--- src/rtl/min_sec.sv ---
// Seconds/minutes BCD timekeeper with a one-second prescaler, a synchronised
// minute-advance button and a once-per-hour carry pulse for the hour counter.
module min_sec #(
  parameter int CLK_DIV = 50000000,
  parameter int DIV_W   = 26
) (
  input  logic       clk,
  input  logic       rst,
  input  logic       mplus,
  output logic [3:0] sec_10,
  output logic [3:0] sec1,
  output logic [3:0] min_10,
  output logic [3:0] min1,
  output logic       w_h,
  output logic       tick_1s
);

  localparam logic [DIV_W-1:0] DIV_LAST = DIV_W'(CLK_DIV - 1);

  logic [DIV_W-1:0] cnt_q, cnt_d;
  logic [3:0]       sec10_q, sec10_d, sec1_q, sec1_d;
  logic [3:0]       min10_q, min10_d, min1_q, min1_d;
  logic             wh_q, wh_d, tick_q, tick_d;
  logic             sync1_q, sync2_q, sync3_q;
  logic             pend_q, pend_d;

  logic             wrap, edge_det, man_req, sec_carry;
  logic [3:0]       sec10_inc, sec1_inc, min10_inc, min1_inc;
  logic             sec_wrap, min_wrap;

  assign wrap      = (cnt_q == DIV_LAST);
  assign edge_det  = sync2_q & ~sync3_q;
  assign man_req   = edge_det | pend_q;
  assign sec_carry = wrap & sec_wrap;

  always_comb begin
    sec1_inc  = sec1_q + 4'd1;
    sec10_inc = sec10_q;
    sec_wrap  = 1'b0;
    if (sec1_q == 4'd9) begin
      sec1_inc = 4'd0;
      if (sec10_q == 4'd5) begin
        sec10_inc = 4'd0;
        sec_wrap  = 1'b1;
      end else begin
        sec10_inc = sec10_q + 4'd1;
      end
    end
  end

  always_comb begin
    min1_inc  = min1_q + 4'd1;
    min10_inc = min10_q;
    min_wrap  = 1'b0;
    if (min1_q == 4'd9) begin
      min1_inc = 4'd0;
      if (min10_q == 4'd5) begin
        min10_inc = 4'd0;
        min_wrap  = 1'b1;
      end else begin
        min10_inc = min10_q + 4'd1;
      end
    end
  end

  // A button edge that lands on a seconds carry is parked for one cycle.
  always_comb begin
    cnt_d   = wrap ? '0 : cnt_q + 1'b1;
    tick_d  = wrap;
    sec1_d  = sec1_q;
    sec10_d = sec10_q;
    min1_d  = min1_q;
    min10_d = min10_q;
    wh_d    = 1'b0;
    pend_d  = 1'b0;
    if (wrap) begin
      sec1_d  = sec1_inc;
      sec10_d = sec10_inc;
    end
    if (sec_carry) begin
      min1_d  = min1_inc;
      min10_d = min10_inc;
      wh_d    = min_wrap;
      pend_d  = man_req;
    end else if (man_req) begin
      min1_d  = min1_inc;
      min10_d = min10_inc;
    end
  end

  always_ff @(posedge clk or negedge rst) begin
    if (!rst) begin
      cnt_q   <= '0;
      sec1_q  <= 4'd0;
      sec10_q <= 4'd0;
      min1_q  <= 4'd0;
      min10_q <= 4'd0;
      wh_q    <= 1'b0;
      tick_q  <= 1'b0;
      sync1_q <= 1'b0;
      sync2_q <= 1'b0;
      sync3_q <= 1'b0;
      pend_q  <= 1'b0;
    end else begin
      cnt_q   <= cnt_d;
      sec1_q  <= sec1_d;
      sec10_q <= sec10_d;
      min1_q  <= min1_d;
      min10_q <= min10_d;
      wh_q    <= wh_d;
      tick_q  <= tick_d;
      sync1_q <= mplus;
      sync2_q <= sync1_q;
      sync3_q <= sync2_q;
      pend_q  <= pend_d;
    end
  end

  assign sec_10  = sec10_q;
  assign sec1    = sec1_q;
  assign min_10  = min10_q;
  assign min1    = min1_q;
  assign w_h     = wh_q;
  assign tick_1s = tick_q;

endmodule

--- config.mk ---
export PLATFORM = asap7
export DESIGN_NAME = min_sec
export DESIGN_NICKNAME = d
export VERILOG_FILES = /design/src/rtl/min_sec.sv
export SDC_FILE = /design/constraint.sdc
export NUM_CORES = 1
export LEC_CHECK = 0
export BUFFER_PORTS_ARGS = -buffer_cell BUFx2_ASAP7_75t_R
export CAP_MARGIN = 10
export CELL_PAD_IN_SITES_DETAIL_PLACEMENT = 0
export CELL_PAD_IN_SITES_GLOBAL_PLACEMENT = 1
export CORE_ASPECT_RATIO = 2
export CORE_MARGIN = 2
export CORE_UTILIZATION = 44
export CORNER = TC
export CTS_CLUSTER_SIZE = 16
export DETAILED_ROUTE_END_ITERATION = 8
export PLACE_DENSITY_LB_ADDON = 0.1
export SETUP_SLACK_MARGIN = 30.0
export SYNTH_ARGS = -nofsm -noshare
export SYNTH_HDL_FRONTEND = slang
export SYNTH_SLANG_ARGS = --single-unit
--- constraint.sdc ---
# times in ps, capacitances in fF
create_clock -name clk -period 310 [get_ports clk]
set_input_delay 93 -clock clk [delete_from_list [all_inputs] [get_ports clk]]
set_output_delay 93 -clock clk [all_outputs]
set_load 5 [all_outputs]
# == Word-level counts from Yosys, hierarchy flattened ==
# Cells that the tools add are included.
# word_totals
regBits,48
inputBits,3
out_inout_bits,18
wordCells,43
# op_classes
add_sub_neg,5
eq_ne,5
n_mux,16
n_bitwise,4
reduce_logical,2
# op_table
operator,n
2-to-1 mux 4 bit,9
"adder 26 x 1 -> 26 bit, second input constant",1
"== test 26 bit, second input constant",1
2-to-1 mux 26 bit,1
"adder 4 x 1 -> 4 bit, second input constant",4
"== test 4 x 3 -> 1 bit, second input constant",2
"== test 4 bit, second input constant",2
2-to-1 mux 1 bit,6
bitwise AND 1 bit,2
AND reduction 2 bit,1
nonzero test 2 bit,1
NOT 1 bit,1
OR 1 bit,1

# == Depth between registers and ports, before layout ==
# Gate-level depths: netlist (run 1).
# depth
word_depth,5
depth_mapped,7

# == Worst setup path before layout (run 1) ==
# Ideal clock, no wire load.
# synth_path
kind,register to register
startpoint,register cnt_q[0]
endpoint,register cnt_q[19]
setup_ps,19.9
arrival_time_ps,331.8
required_time_ps,290.1
path_slack_ps,-41.7
stages_incl_launch_ff,8
n_path_buf,1
cell_sequence,DFFASRHQNx1 > OR5x1 > OR3x1 > OR3x1 > OR4x1 > BUFx3 > OAI21x1 > AND3x2
# synth_between
elab_chain_len,2
# synth_lines
item,line,rtl
start: declaration,20,"logic [DIV_W-1:0] cnt_q, cnt_d;"
start signal: assignment,105,cnt_q <= cnt_d;
adder 26 x 1 -> 26 bit or == test 26 bit (tied branches),"68, 31",
2-to-1 mux 26 bit (*),68,cnt_d = wrap ? '0 : cnt_q + 1'b1;
net cnt_d[19],20,
# The timed path passes the listed nets; every way through them passes the cells marked *.
# A chain may end at the register's enable or synchronous reset.

# == Final worst setup path (run 1) ==
# layout_path
startpoint,register cnt_q[0]
endpoint,register cnt_q[23]
# Same word-level chain as after synthesis.

==> metrics.log, run 1 <==
INFO  metric synthesis.yosys.warnings = 1
INFO  metric p_leak = 0.04523 uW
INFO  metric timing.clock.skew = 4.253 ps
INFO  metric worstPathRequired = 353 ps
INFO  metric worst-setup-path-type = reg2reg
INFO  metric placed_cells_incl_taps = between 400 and 500
INFO  metric syn-mean-instance-area = 0.1574 um2
INFO  metric clkTransAtPathRegs = 29 ps
INFO  metric global_route.overflow_total = 0
INFO  metric total_routed_wirelength = between 600 and 700 um
INFO  metric hold_path_class = in2reg
INFO  metric layout-drive-gt1-share = 0.4016
INFO  metric drt_drc = 0
INFO  metric worst_ep_arrival_time = between 300 and 400 ps
INFO  metric power.ir.vdd_worst = about 2.4 mV
INFO  metric global_route_wire_length_before_repair = roughly 1.2 mm
INFO  metric max-cap-violations = 0
INFO  metric maximum_clock_frequency = around 3.2 GHz
INFO  metric finalSetupViolations = 4
INFO  metric drv_slew = 0
INFO  metric yosys_register_bits = 48
INFO  metric routabilityCongestion = ~0.51
INFO  metric ff2ff_setup_slack = -3 ps
INFO  metric slew_limit_headroom = 0.7402
INFO  metric ant_nets = 0
INFO  metric firstDrtPassIters = 2
INFO  metric synth_area = around 35 um2
INFO  metric reg2reg_depth = 6
INFO  metric mostFrequentLayoutCell = BUFx3_ASAP7_75t_R
INFO  metric clkLatencyLatePin = roughly 59 ps
INFO  metric placed_cell_area = ~45 um2
INFO  metric via_count = ~2600
INFO  metric top_level_port_count = 21
INFO  metric clockBufferDepth = 2
INFO  metric initial_core_util = 0.4529
INFO  metric post_layout_nets = 373
INFO  metric worst_slack = -3.454 ps
INFO  metric share_of_flip_flops_with_an_asynchronous_set_or_reset_after_synthesis = 1.000
INFO  metric core_outline_area = 77.13 um2
INFO  metric postLayoutCellArea = 49.38 um2
INFO  metric pin_count_of_the_biggest_net_entering_global_routing = just under 50
INFO  metric post-dp-hpwl = ~520 um
INFO  metric dr.first_iter.drc_count = 35
INFO  metric synth.lib_cells_used.distinct = 29
INFO  metric die_area = roughly 170 um2
INFO  metric worstPathMaxFanout = 6
INFO  metric cts_max_level = 2
INFO  metric die_width = about 10 um
INFO  metric critPathLaunchType = register
INFO  metric stdcell_count = ~460
INFO  metric end_kind = register
INFO  metric placement_rows = between 40 and 50
INFO  metric port_buffers = 20
INFO  metric yosys_most_used_dff = DFFASRHQNx1_ASAP7_75t_R
INFO  metric clk_root_buffer_cell = BUFx4_ASAP7_75t_R
INFO  metric worst_hold_slack = about 30 ps
INFO  metric power_density = approximately 7600 nW/um2
INFO  metric syn_inst = around 220
INFO  metric status = complete, but fails checks
INFO  metric synth-seq-area-share = 0.5209
INFO  metric vias_per_cell = 5.564
INFO  metric grt_pass1_vias = about 2500
INFO  metric cts_tree = done
INFO  metric vert_die_dim = ~17 um
INFO  metric timing.final.crit_share = 1.011
INFO  metric post-place-ws = -7.872 ps
INFO  metric worst-slew-pin-transition = 83.14 ps
INFO  metric cts_hold_buffers = 0
INFO  metric area_delta_synth_final = 41.36%
INFO  metric grt.total_usage = 0.05052
INFO  metric report.final.hold_viol_count = 0
INFO  metric timing.final.crit_period = 313.5 ps
INFO  metric mostFrequentLayoutCells = BUFx3_ASAP7_75t_R (78), DFFASRHQNx1_ASAP7_75t_R (48), TIEHIx1_ASAP7_75t_R (48)
INFO  metric hold_path_depth = 1
INFO  metric cts.sinks = 48
INFO  metric cts_made_buffers = 5
INFO  metric wl_per_cell = ~1.5 um
INFO  metric final_core_utilization = 0.6403
INFO  metric num_antenna_cells = 0
INFO  metric failed_checks = negative setup slack
INFO  metric grt_setup_unrepaired = true
-- per-stage QoR --
| step | total power (uW) | TNS [ps] |
|---|---|---|
| global placement | 257.6 | -8.423 |
| CTS | 371.4 | -6.066 |
| detailed placement | 258.8 | -29.47 |
| global route | 390.0 | -61.86 |
| finish | 375.3 | -8.985 |
| floorplan | 226.7 | -217.9 |
-- critical path, cell delays in order (launching register included) --
cell and delay (ps):
DFFASRHQNx1_ASAP7_75t_R 66, OR5x1_ASAP7_75t_R 61, OR3x1_ASAP7_75t_R 37, OR3x1_ASAP7_75t_R 33, OR4x2_ASAP7_75t_R 55, OAI21x1_ASAP7_75t_R 16
AND3x2_ASAP7_75t_R 29
-- synthesized netlist by cell type (3+ instances only) --
cell type / number / area [um2]
INVx1_ASAP7_75t_R: 31 / 1.356
OR2x2_ASAP7_75t_R: 8 / 0.6998
OR3x1_ASAP7_75t_R: 24 / 2.100
OAI21x1_ASAP7_75t_R: 12 / 1.400
NOR2x1_ASAP7_75t_R: 4 / 0.3499
OR5x1_ASAP7_75t_R: 5 / 0.5832
NAND2x1_ASAP7_75t_R: 10 / 0.8748
AOI211x1_ASAP7_75t_R: 4 / 0.6998
DFFASRHQNx1_ASAP7_75t_R: 48 / 18.20
XNOR2x2_ASAP7_75t_R: 11 / 1.764
AND2x2_ASAP7_75t_R: 5 / 0.4374
XOR2x2_ASAP7_75t_R: 5 / 0.8019
AND3x1_ASAP7_75t_R: 11 / 0.9623
OA21x2_ASAP7_75t_R: 3 / 0.3062
OR4x1_ASAP7_75t_R: 19 / 1.939
AO21x1_ASAP7_75t_R: 6 / 0.5249
-- path summary, 6_finish.rpt --
path	from	to
worst min-delay path	mplus	sync1_q
worst max-delay path	cnt_q[0]	cnt_q[23]
max in group asynchronous	rst	cnt_q[10]
worst min register to register	sync1_q	sync2_q
min in group asynchronous	rst	sync2_q
worst max register to register	cnt_q[0]	cnt_q[23]
-- area by class of cell --
class	instances	area (um2)
fill	447	27.75
sequential	48	18.20
multi-input combinational	140	15.45
timing repair buffer	96	8.733
tap	92	2.683
tie	48	2.100
inverter	31	1.429
clock buffer	5	0.5103
clock inverter	3	0.2770
-- state kept, by name, summed over array words and instances (netlist names) --
signal,flops
min_10,4
tick_1s,1
sync2_q,1
w_h,1
min1,4
sec1,4
sec_10,4
cnt_q,26
sync3_q,1
pend_q,1
sync1_q,1
-- power by group --
group / internal, uW / switching [uW] / total [uW]
sequential: 135 / 7.83 / 142
clock: 34.6 / 63.3 / 97.9
combinational: 59.1 / 75.7 / 135
-- cells by family after synthesis --
| kind of cell | count (synthesis) | synth area share |
|---|---|---|
| buf+inv | 33 | 0.04341 |
| simple gates | 91 | 0.2437 |
| other cells | 1 | 0.001252 |
| xor+xnor | 17 | 0.07846 |
| flops | 48 | 0.5209 |
| compound gates | 32 | 0.1123 |
-- routing by layer --
| metal | vias up | routed length [um] | track usage |
|---|---|---|---|
| M7 | - | 0 | 0 |
| M3 | 93 | 378 | 0.1099 |
| M2 | 1451 | 264 | 0.1070 |
| M5 | 0 | 12 | 0.01403 |
| M1 | 1016 | - | - |
| M4 | 16 | 38 | 0.01223 |
| M6 | 0 | 0 | 0 |
-- timing repair --
action                     CTS  global route
gates resized for setup     17            12
pin swaps                   15            14
setup buffers               17            12
setup endpoints to repair   44            46
Power figures use the tool's default switching activity.
==> inputs of run 2 (changes only) <==
--- a/config.mk
+++ b/config.mk
@@ -5,13 +5,14 @@
 export SDC_FILE = /design/constraint.sdc
 export NUM_CORES = 1
 export LEC_CHECK = 0
+export ABC_AREA = 1
 export BUFFER_PORTS_ARGS = -buffer_cell BUFx2_ASAP7_75t_R
 export CAP_MARGIN = 10
 export CELL_PAD_IN_SITES_DETAIL_PLACEMENT = 0
 export CELL_PAD_IN_SITES_GLOBAL_PLACEMENT = 1
 export CORE_ASPECT_RATIO = 2
 export CORE_MARGIN = 2
-export CORE_UTILIZATION = 44
+export CORE_UTILIZATION = 45
 export CORNER = TC
 export CTS_CLUSTER_SIZE = 16
 export DETAILED_ROUTE_END_ITERATION = 8
==> run 2 against run 1 <==
- the run now ends clean
- flip-flop and latch count unchanged
- die area is 12% higher
- synthesized cell count increased by 31%
- worst hold slack better by 0.95 ps
- setup slack better by 40 ps
- largest power group unchanged
- critical path depth shrank 4
==> metrics.log, run 2 <==
INFO  metric multi_input_comb_area = 21.51 um2
INFO  metric timing.clock.skew = ~3.8 ps
INFO  metric drt_drc = 0
INFO  metric topRoutingLayerUsed = M5
INFO  metric post-dp-hpwl = roughly 650 um
INFO  metric port_buffers = 20
INFO  metric p_leak = ~0.044 uW
INFO  metric synth_top_cell_area_share = 0.4336
INFO  metric dr.first_iter.drc_count = 55
INFO  metric synth_area = approximately 42 um2
INFO  metric setup_total_negative_slack = 0 ps
INFO  metric synth-seq-area-share = 0.4336
INFO  metric global_route.overflow_total = 0
INFO  metric wl_per_cell = between 1.5 and 2 um
INFO  metric core_outline_area = ~90 um2
INFO  metric post_layout_nets = approximately 410
INFO  metric grt_setup_unrepaired = true
INFO  metric initial_core_util = 0.4699
INFO  metric finalSetupViolations = 0
INFO  metric timing.final.crit_share = 0.8824
INFO  metric top_level_port_count = 21
INFO  metric cts.sinks = 48
INFO  metric cts_max_level = 2
INFO  metric ant_nets = 0
INFO  metric postLayoutCellArea = roughly 54 um2
INFO  metric clkTransAtPathRegs = 28 ps
INFO  metric worst_slack = about 36 ps
INFO  metric end_kind = output port
INFO  metric synth_most_common_cell = DFFASRHQNx1_ASAP7_75t_R
INFO  metric firstDrtPassIters = 3
INFO  metric timing.final.crit_period = approximately 270 ps
INFO  metric worstPathRequired = around 220 ps
INFO  metric synth_comb_area_leader = simple AND/OR/NAND/NOR gates
INFO  metric max-cap-violations = 0
INFO  metric total_routed_wirelength = 827 um
INFO  metric power.ir.vdd_worst = approximately 2.4 mV
INFO  metric register_containing_the_most_flip_flops_in_the_final_layout = cnt_q
INFO  metric synth_compound_gate_area_share = 0.1095
INFO  metric stdcell_count = roughly 510
INFO  metric synth_top_cell_by_area = DFFASRHQNx1_ASAP7_75t_R
INFO  metric synth_adder_area_share = 0
INFO  metric status = finished, final reports clean
INFO  metric synth_top_cells_by_area = DFFASRHQNx1_ASAP7_75t_R (43%), XOR2x2_ASAP7_75t_R (7.3%), NOR2x1_ASAP7_75t_R (6.3%), NAND2x1_ASAP7_75t_R (6.0%), OAI21x1_ASAP7_75t_R (4.2%)
INFO  metric pin_count_of_the_biggest_net_entering_global_routing = 28
INFO  metric clkLatencyLatePin = between 50 and 60 ps
INFO  metric grt.total_usage = 0.05502
INFO  metric synth_xor_xnor_area_share = 0.07679
INFO  metric routed-wl-m3 = ~500 um
INFO  metric yosys_most_used_dff = DFFASRHQNx1_ASAP7_75t_R
INFO  metric placement_rows = roughly 50
INFO  metric vias_per_cell = roughly 5.4
INFO  metric layout.filler_cells = 524
INFO  metric worstPathMaxFanout = 3
INFO  metric global_route_wire_length_before_repair = around 1.3 mm
INFO  metric mostFrequentLayoutCells = DFFASRHQNx1_ASAP7_75t_R (48), TIEHIx1_ASAP7_75t_R (48), BUFx3_ASAP7_75t_R (46)
INFO  metric maximum_clock_frequency = roughly 3.7 GHz
INFO  metric number_of_flip_flops_under_the_largest_register_name = 26
INFO  metric share_of_flip_flops_with_an_asynchronous_set_or_reset_after_synthesis = 1.000
INFO  metric clockBufferDepth = 2
INFO  metric final_core_utilization = 0.6007
INFO  metric vert_die_dim = 17.66 um
INFO  metric post-place-ws = about 20 ps
INFO  metric syn-mean-instance-area = ~0.14 um2
INFO  metric via_count = 2746
INFO  metric worst-setup-path-type = reg2out
INFO  metric placed_cells_incl_taps = around 470
INFO  metric layout-drive-gt1-share = 0.3667
INFO  metric num_antenna_cells = 0
INFO  metric yosys_register_bits = 48
INFO  metric worst_ep_arrival_time = 181 ps
INFO  metric synthesis.yosys.warnings = 1
INFO  metric critPathLaunchType = register
INFO  metric clk_root_buffer_cell = BUFx4_ASAP7_75t_R
INFO  metric grt_pass1_vias = around 2700
INFO  metric worst-slew-pin-transition = between 100 and 150 ps
INFO  metric area_delta_synth_final = 27.83%
INFO  metric cts_tree = done
INFO  metric hold_path_class = in2reg
INFO  metric die_width = 10.83 um
INFO  metric m4WireLength = about 30 um
INFO  metric routedLengthm2 = between 200 and 300 um
INFO  metric report.final.hold_viol_count = 0
INFO  metric synthSimpleGateAreaFrac = 0.3169
INFO  metric power_density = roughly 6500 nW/um2
INFO  metric syn_inst = 290
INFO  metric slew_limit_headroom = 0.6629
INFO  metric die_area = roughly 190 um2
INFO  metric drv_slew = 0
INFO  metric synth.lib_cells_used.distinct = 32
INFO  metric cts_made_buffers = 5
INFO  metric sequential_cell_area = between 15 and 20 um2
INFO  metric synthTopCellsByCount = DFFASRHQNx1_ASAP7_75t_R (48), INVx1_ASAP7_75t_R (39), NOR2x1_ASAP7_75t_R (30)
INFO  metric placed_cell_area = 49.59 um2
INFO  metric routabilityCongestion = approximately 0.57
## run 2: final cells by class
cell class	instances	share of cell area
clock inverters	2	0.003262
clock buffers	6	0.01278
flip-flops and latches	48	0.3392
multi-input cells	190	0.4009
inverters	48	0.04431
well taps	98	0.05328
repair buffers	67	0.1071
tie cells	48	0.03914
## run 2: report_power, final
part	internal (uW)	switching (uW)	leakage (uW)	total [uW]
combinational	48.2	64.0	0.0360	112
clock	43.6	61.9	0.00104	105
sequential	127	6.43	0.00719	133
total	219	132	0.0442	351
## run 2: repair_timing
action,CTS,global route
pin swaps,3,4
resized for setup,5,9
setup buffers,19,12
endpoints found under the setup margin,22,21
hold buffers,0,0
## run 2: kinds of logic after synthesis
| family | count (synthesis) |
|---|---|
| AOI/OAI and AO/OA | 42 |
| DFF | 48 |
| buffers and inverters | 51 |
| and+or+nand+nor | 128 |
| xor gates and xnor gates | 20 |
| other | 1 |
## run 2: final timing paths
kind                       slack (ps)  depth (start not counted)        end  startpoint
max                                36                          2    sec1[0]     sec1[0]
min                                31                          1    sync1_q       mplus
max reg2reg                        39                          9    sec1[2]    cnt_q[3]
min reg2reg                        46                          1    sync2_q     sync1_q
max in group asynchronous         190                          2   cnt_q[4]         rst
min in group asynchronous          42                          1  sec_10[3]         rst
## run 2: per-stage QoR
stage,hold WS [ps],power (uW)
2_1_floorplan,46.63,213.5
3_3_place_gp,46.97,234.5
3_5_place_dp,47.45,234.5
4_1_cts,29.23,350.1
5_1_grt,26.47,364.9
6_report,31.29,350.9
## run 2: per-layer routing
layer | up-vias | GRT usage
M6 | 0 | 0
M5 | 0 | 0.01983
M2 | 1538 | 0.09020
M4 | 22 | 0.009317
M3 | 85 | 0.1407
M7 | - | 0
M1 | 1101 | -
## run 2: critical path, cell delays in order (launching register included)
cell                     delay [ps]
DFFASRHQNx1_ASAP7_75t_R          65
INVx1_ASAP7_75t_R                23
BUFx2_ASAP7_75t_R                33
==> inputs of run 3 (changes only) <==
==> constraint.sdc (replaced) <==
# times in ps, capacitances in fF
create_clock -name clk -period 310 [get_ports clk]
set_input_delay 46.5 -clock clk [delete_from_list [all_inputs] [get_ports clk]]
set_output_delay 46.5 -clock clk [all_outputs]
set_load 5 [all_outputs]
==> run 3 against run 2 <==
- via count is 2.0% lower
- global-route usage hardly changed
- final area fell by 2.3%
- core utilization is 1.4 points lower
- die area unchanged
- flip-flop and latch count stayed put
- critical path type is now reg2reg
- largest cell class unchanged
- largest power group unchanged
- highest routed layer unchanged
==> metrics.log, run 3 (same netlist as run 2, synthesis figures left out) <==
INFO  metric core_outline_area = between 80 and 90 um2
INFO  metric final_core_utilization = 0.5869
INFO  metric cts.sinks = 48
INFO  metric power.ir.vdd_worst = approximately 2.3 mV
INFO  metric status = finished, final reports clean
INFO  metric die_area = between 150 and 200 um2
INFO  metric layout-drive-gt1-share = 0.3325
INFO  metric grt_pass1_vias = around 2700
INFO  metric vias_per_cell = about 5.4
INFO  metric number_of_flip_flops_under_the_largest_register_name = 26
INFO  metric dr.first_iter.drc_count = 57
INFO  metric worst_ep_arrival_time = between 300 and 400 ps
INFO  metric total_routed_wirelength = between 800 and 900 um
INFO  metric mostFrequentLayoutCells = DFFASRHQNx1_ASAP7_75t_R (48), TIEHIx1_ASAP7_75t_R (48), INVx1_ASAP7_75t_R (38)
INFO  metric worstPathRequired = between 300 and 400 ps
INFO  metric ant_nets = 0
INFO  metric placed_cells_incl_taps = roughly 470
INFO  metric p_leak = about 0.041 uW
INFO  metric placement_rows = just under 50
INFO  metric global_route.overflow_total = 0
INFO  metric initial_core_util = 0.4699
INFO  metric drt_drc = 0
INFO  metric vert_die_dim = 17.66 um
INFO  metric setup_total_negative_slack = 0 ps
INFO  metric worst_slack = around 32 ps
INFO  metric timing.clock.skew = 4.930 ps
INFO  metric worst-slew-pin-transition = between 100 and 150 ps
INFO  metric stdcell_count = 495
INFO  metric worst-setup-path-type = reg2reg
INFO  metric postLayoutCellArea = 52.42 um2
INFO  metric num_antenna_cells = 0
INFO  metric via_count = approximately 2700
INFO  metric placed_cell_area = 49.59 um2
INFO  metric max-cap-violations = 0
INFO  metric critPathLaunchType = register
INFO  metric port_buffers = 20
INFO  metric clk_root_buffer_cell = BUFx4_ASAP7_75t_R
INFO  metric firstDrtPassIters = 3
INFO  metric timing.final.crit_share = 0.8982
INFO  metric global_route_wire_length_before_repair = ~1.3 mm
INFO  metric drv_slew = 0
INFO  metric clkTransAtPathRegs = around 29 ps
INFO  metric power_density = about 6400 nW/um2
INFO  metric wl_per_cell = between 1.5 and 2 um
INFO  metric end_kind = register
INFO  metric area_delta_synth_final = 24.91%
INFO  metric post_layout_nets = between 300 and 400
INFO  metric slew_limit_headroom = 0.6069
INFO  metric multi_input_comb_area = between 20 and 25 um2
INFO  metric clkLatencyLatePin = between 50 and 60 ps
INFO  metric cts_made_buffers = 5
INFO  metric routabilityCongestion = around 0.57
INFO  metric register_containing_the_most_flip_flops_in_the_final_layout = cnt_q
INFO  metric timing.final.crit_period = roughly 280 ps
INFO  metric die_width = roughly 11 um
INFO  metric sequential_cell_area = about 18 um2
INFO  metric layout.filler_cells = around 520
INFO  metric finalSetupViolations = 0
INFO  metric hold_path_class = in2async
INFO  metric grt_setup_unrepaired = true
INFO  metric report.final.hold_viol_count = 0
INFO  metric pin_count_of_the_biggest_net_entering_global_routing = 27
INFO  metric clockBufferDepth = 2
INFO  metric post-dp-hpwl = around 660 um
INFO  metric cts_tree = done
INFO  metric worstPathMaxFanout = 7
INFO  metric grt.total_usage = 0.05514
INFO  metric maximum_clock_frequency = around 3.6 GHz
INFO  metric top_level_port_count = 21
INFO  metric cts_max_level = 2
INFO  metric post-place-ws = slightly below 20 ps
## run 3: final timing paths
| check | startpoint | endpoint | slack (ps) | depth (start not counted) |
|---|---|---|---|---|
| min in group clk | mplus | sync1_q | 16 | 3 |
| worst min register to register | sync1_q | sync2_q | 45 | 1 |
| worst max register to register | cnt_q[8] | sec1[2] | 32 | 8 |
| worst max-delay path | cnt_q[8] | sec1[2] | 32 | 8 |
| worst min-delay path | rst | sec1[2] | 3 | 1 |
| max in group asynchronous | rst | cnt_q[9] | 221 | 2 |
## run 3: repair_timing
item / in CTS / in global routing
endpoints found under the setup margin: 15 / 12
pin swaps: 3 / 2
hold buffers: 2 / 0
gates resized for setup: 3 / 2
hold endpoints to repair: 1 / 0
setup buffers: 9 / 8
## run 3: final cells by class
class	count	area share
Inverter	48	0.04367
Multi-Input combinational cell	190	0.4103
Tie cell	48	0.04006
Clock inverter	2	0.003338
Timing Repair Buffer	55	0.08790
Tap cell	98	0.05452
Clock buffer	6	0.01307
Sequential cell	48	0.3471
## run 3: per-stage QoR
stage,total power (uW),hold slack (ps)
final,337.3,3.031
after global routing,351.2,1.686
after CTS,340.7,2.849
after detailed placement,235.4,47.67
after global placement,234.7,46.77
after floorplan,213.5,25.34
## run 3: critical path: stages, from the launching register on
cell and delay [ps]:
DFFASRHQNx1_ASAP7_75t_R 77, NAND2x1_ASAP7_75t_R 28, NOR3x1_ASAP7_75t_R 26, NAND2x2_ASAP7_75t_R 19, NOR2x2_ASAP7_75t_R 14, BUFx3_ASAP7_75t_R 29
NAND2x1_ASAP7_75t_R 20, NOR2x1_ASAP7_75t_R 14, XOR2x2_ASAP7_75t_R 33
## run 3: power by group
part,internal (uW),total [uW],switching [uW]
sequential,127,137,10.2
clock,43.6,106,62.1
combinational,37.8,94.6,56.8
## run 3: metal layers
layer  vias to the layer above  global-route usage  routed length [um]
M1                        1077                   -                   -
M2                        1514             0.09171                 243
M3                          82              0.1418                 514
M4                          19             0.01192                  43
M5                           0             0.01493                  16
M6                           0                   0                   0
M7                           -                   0                   0
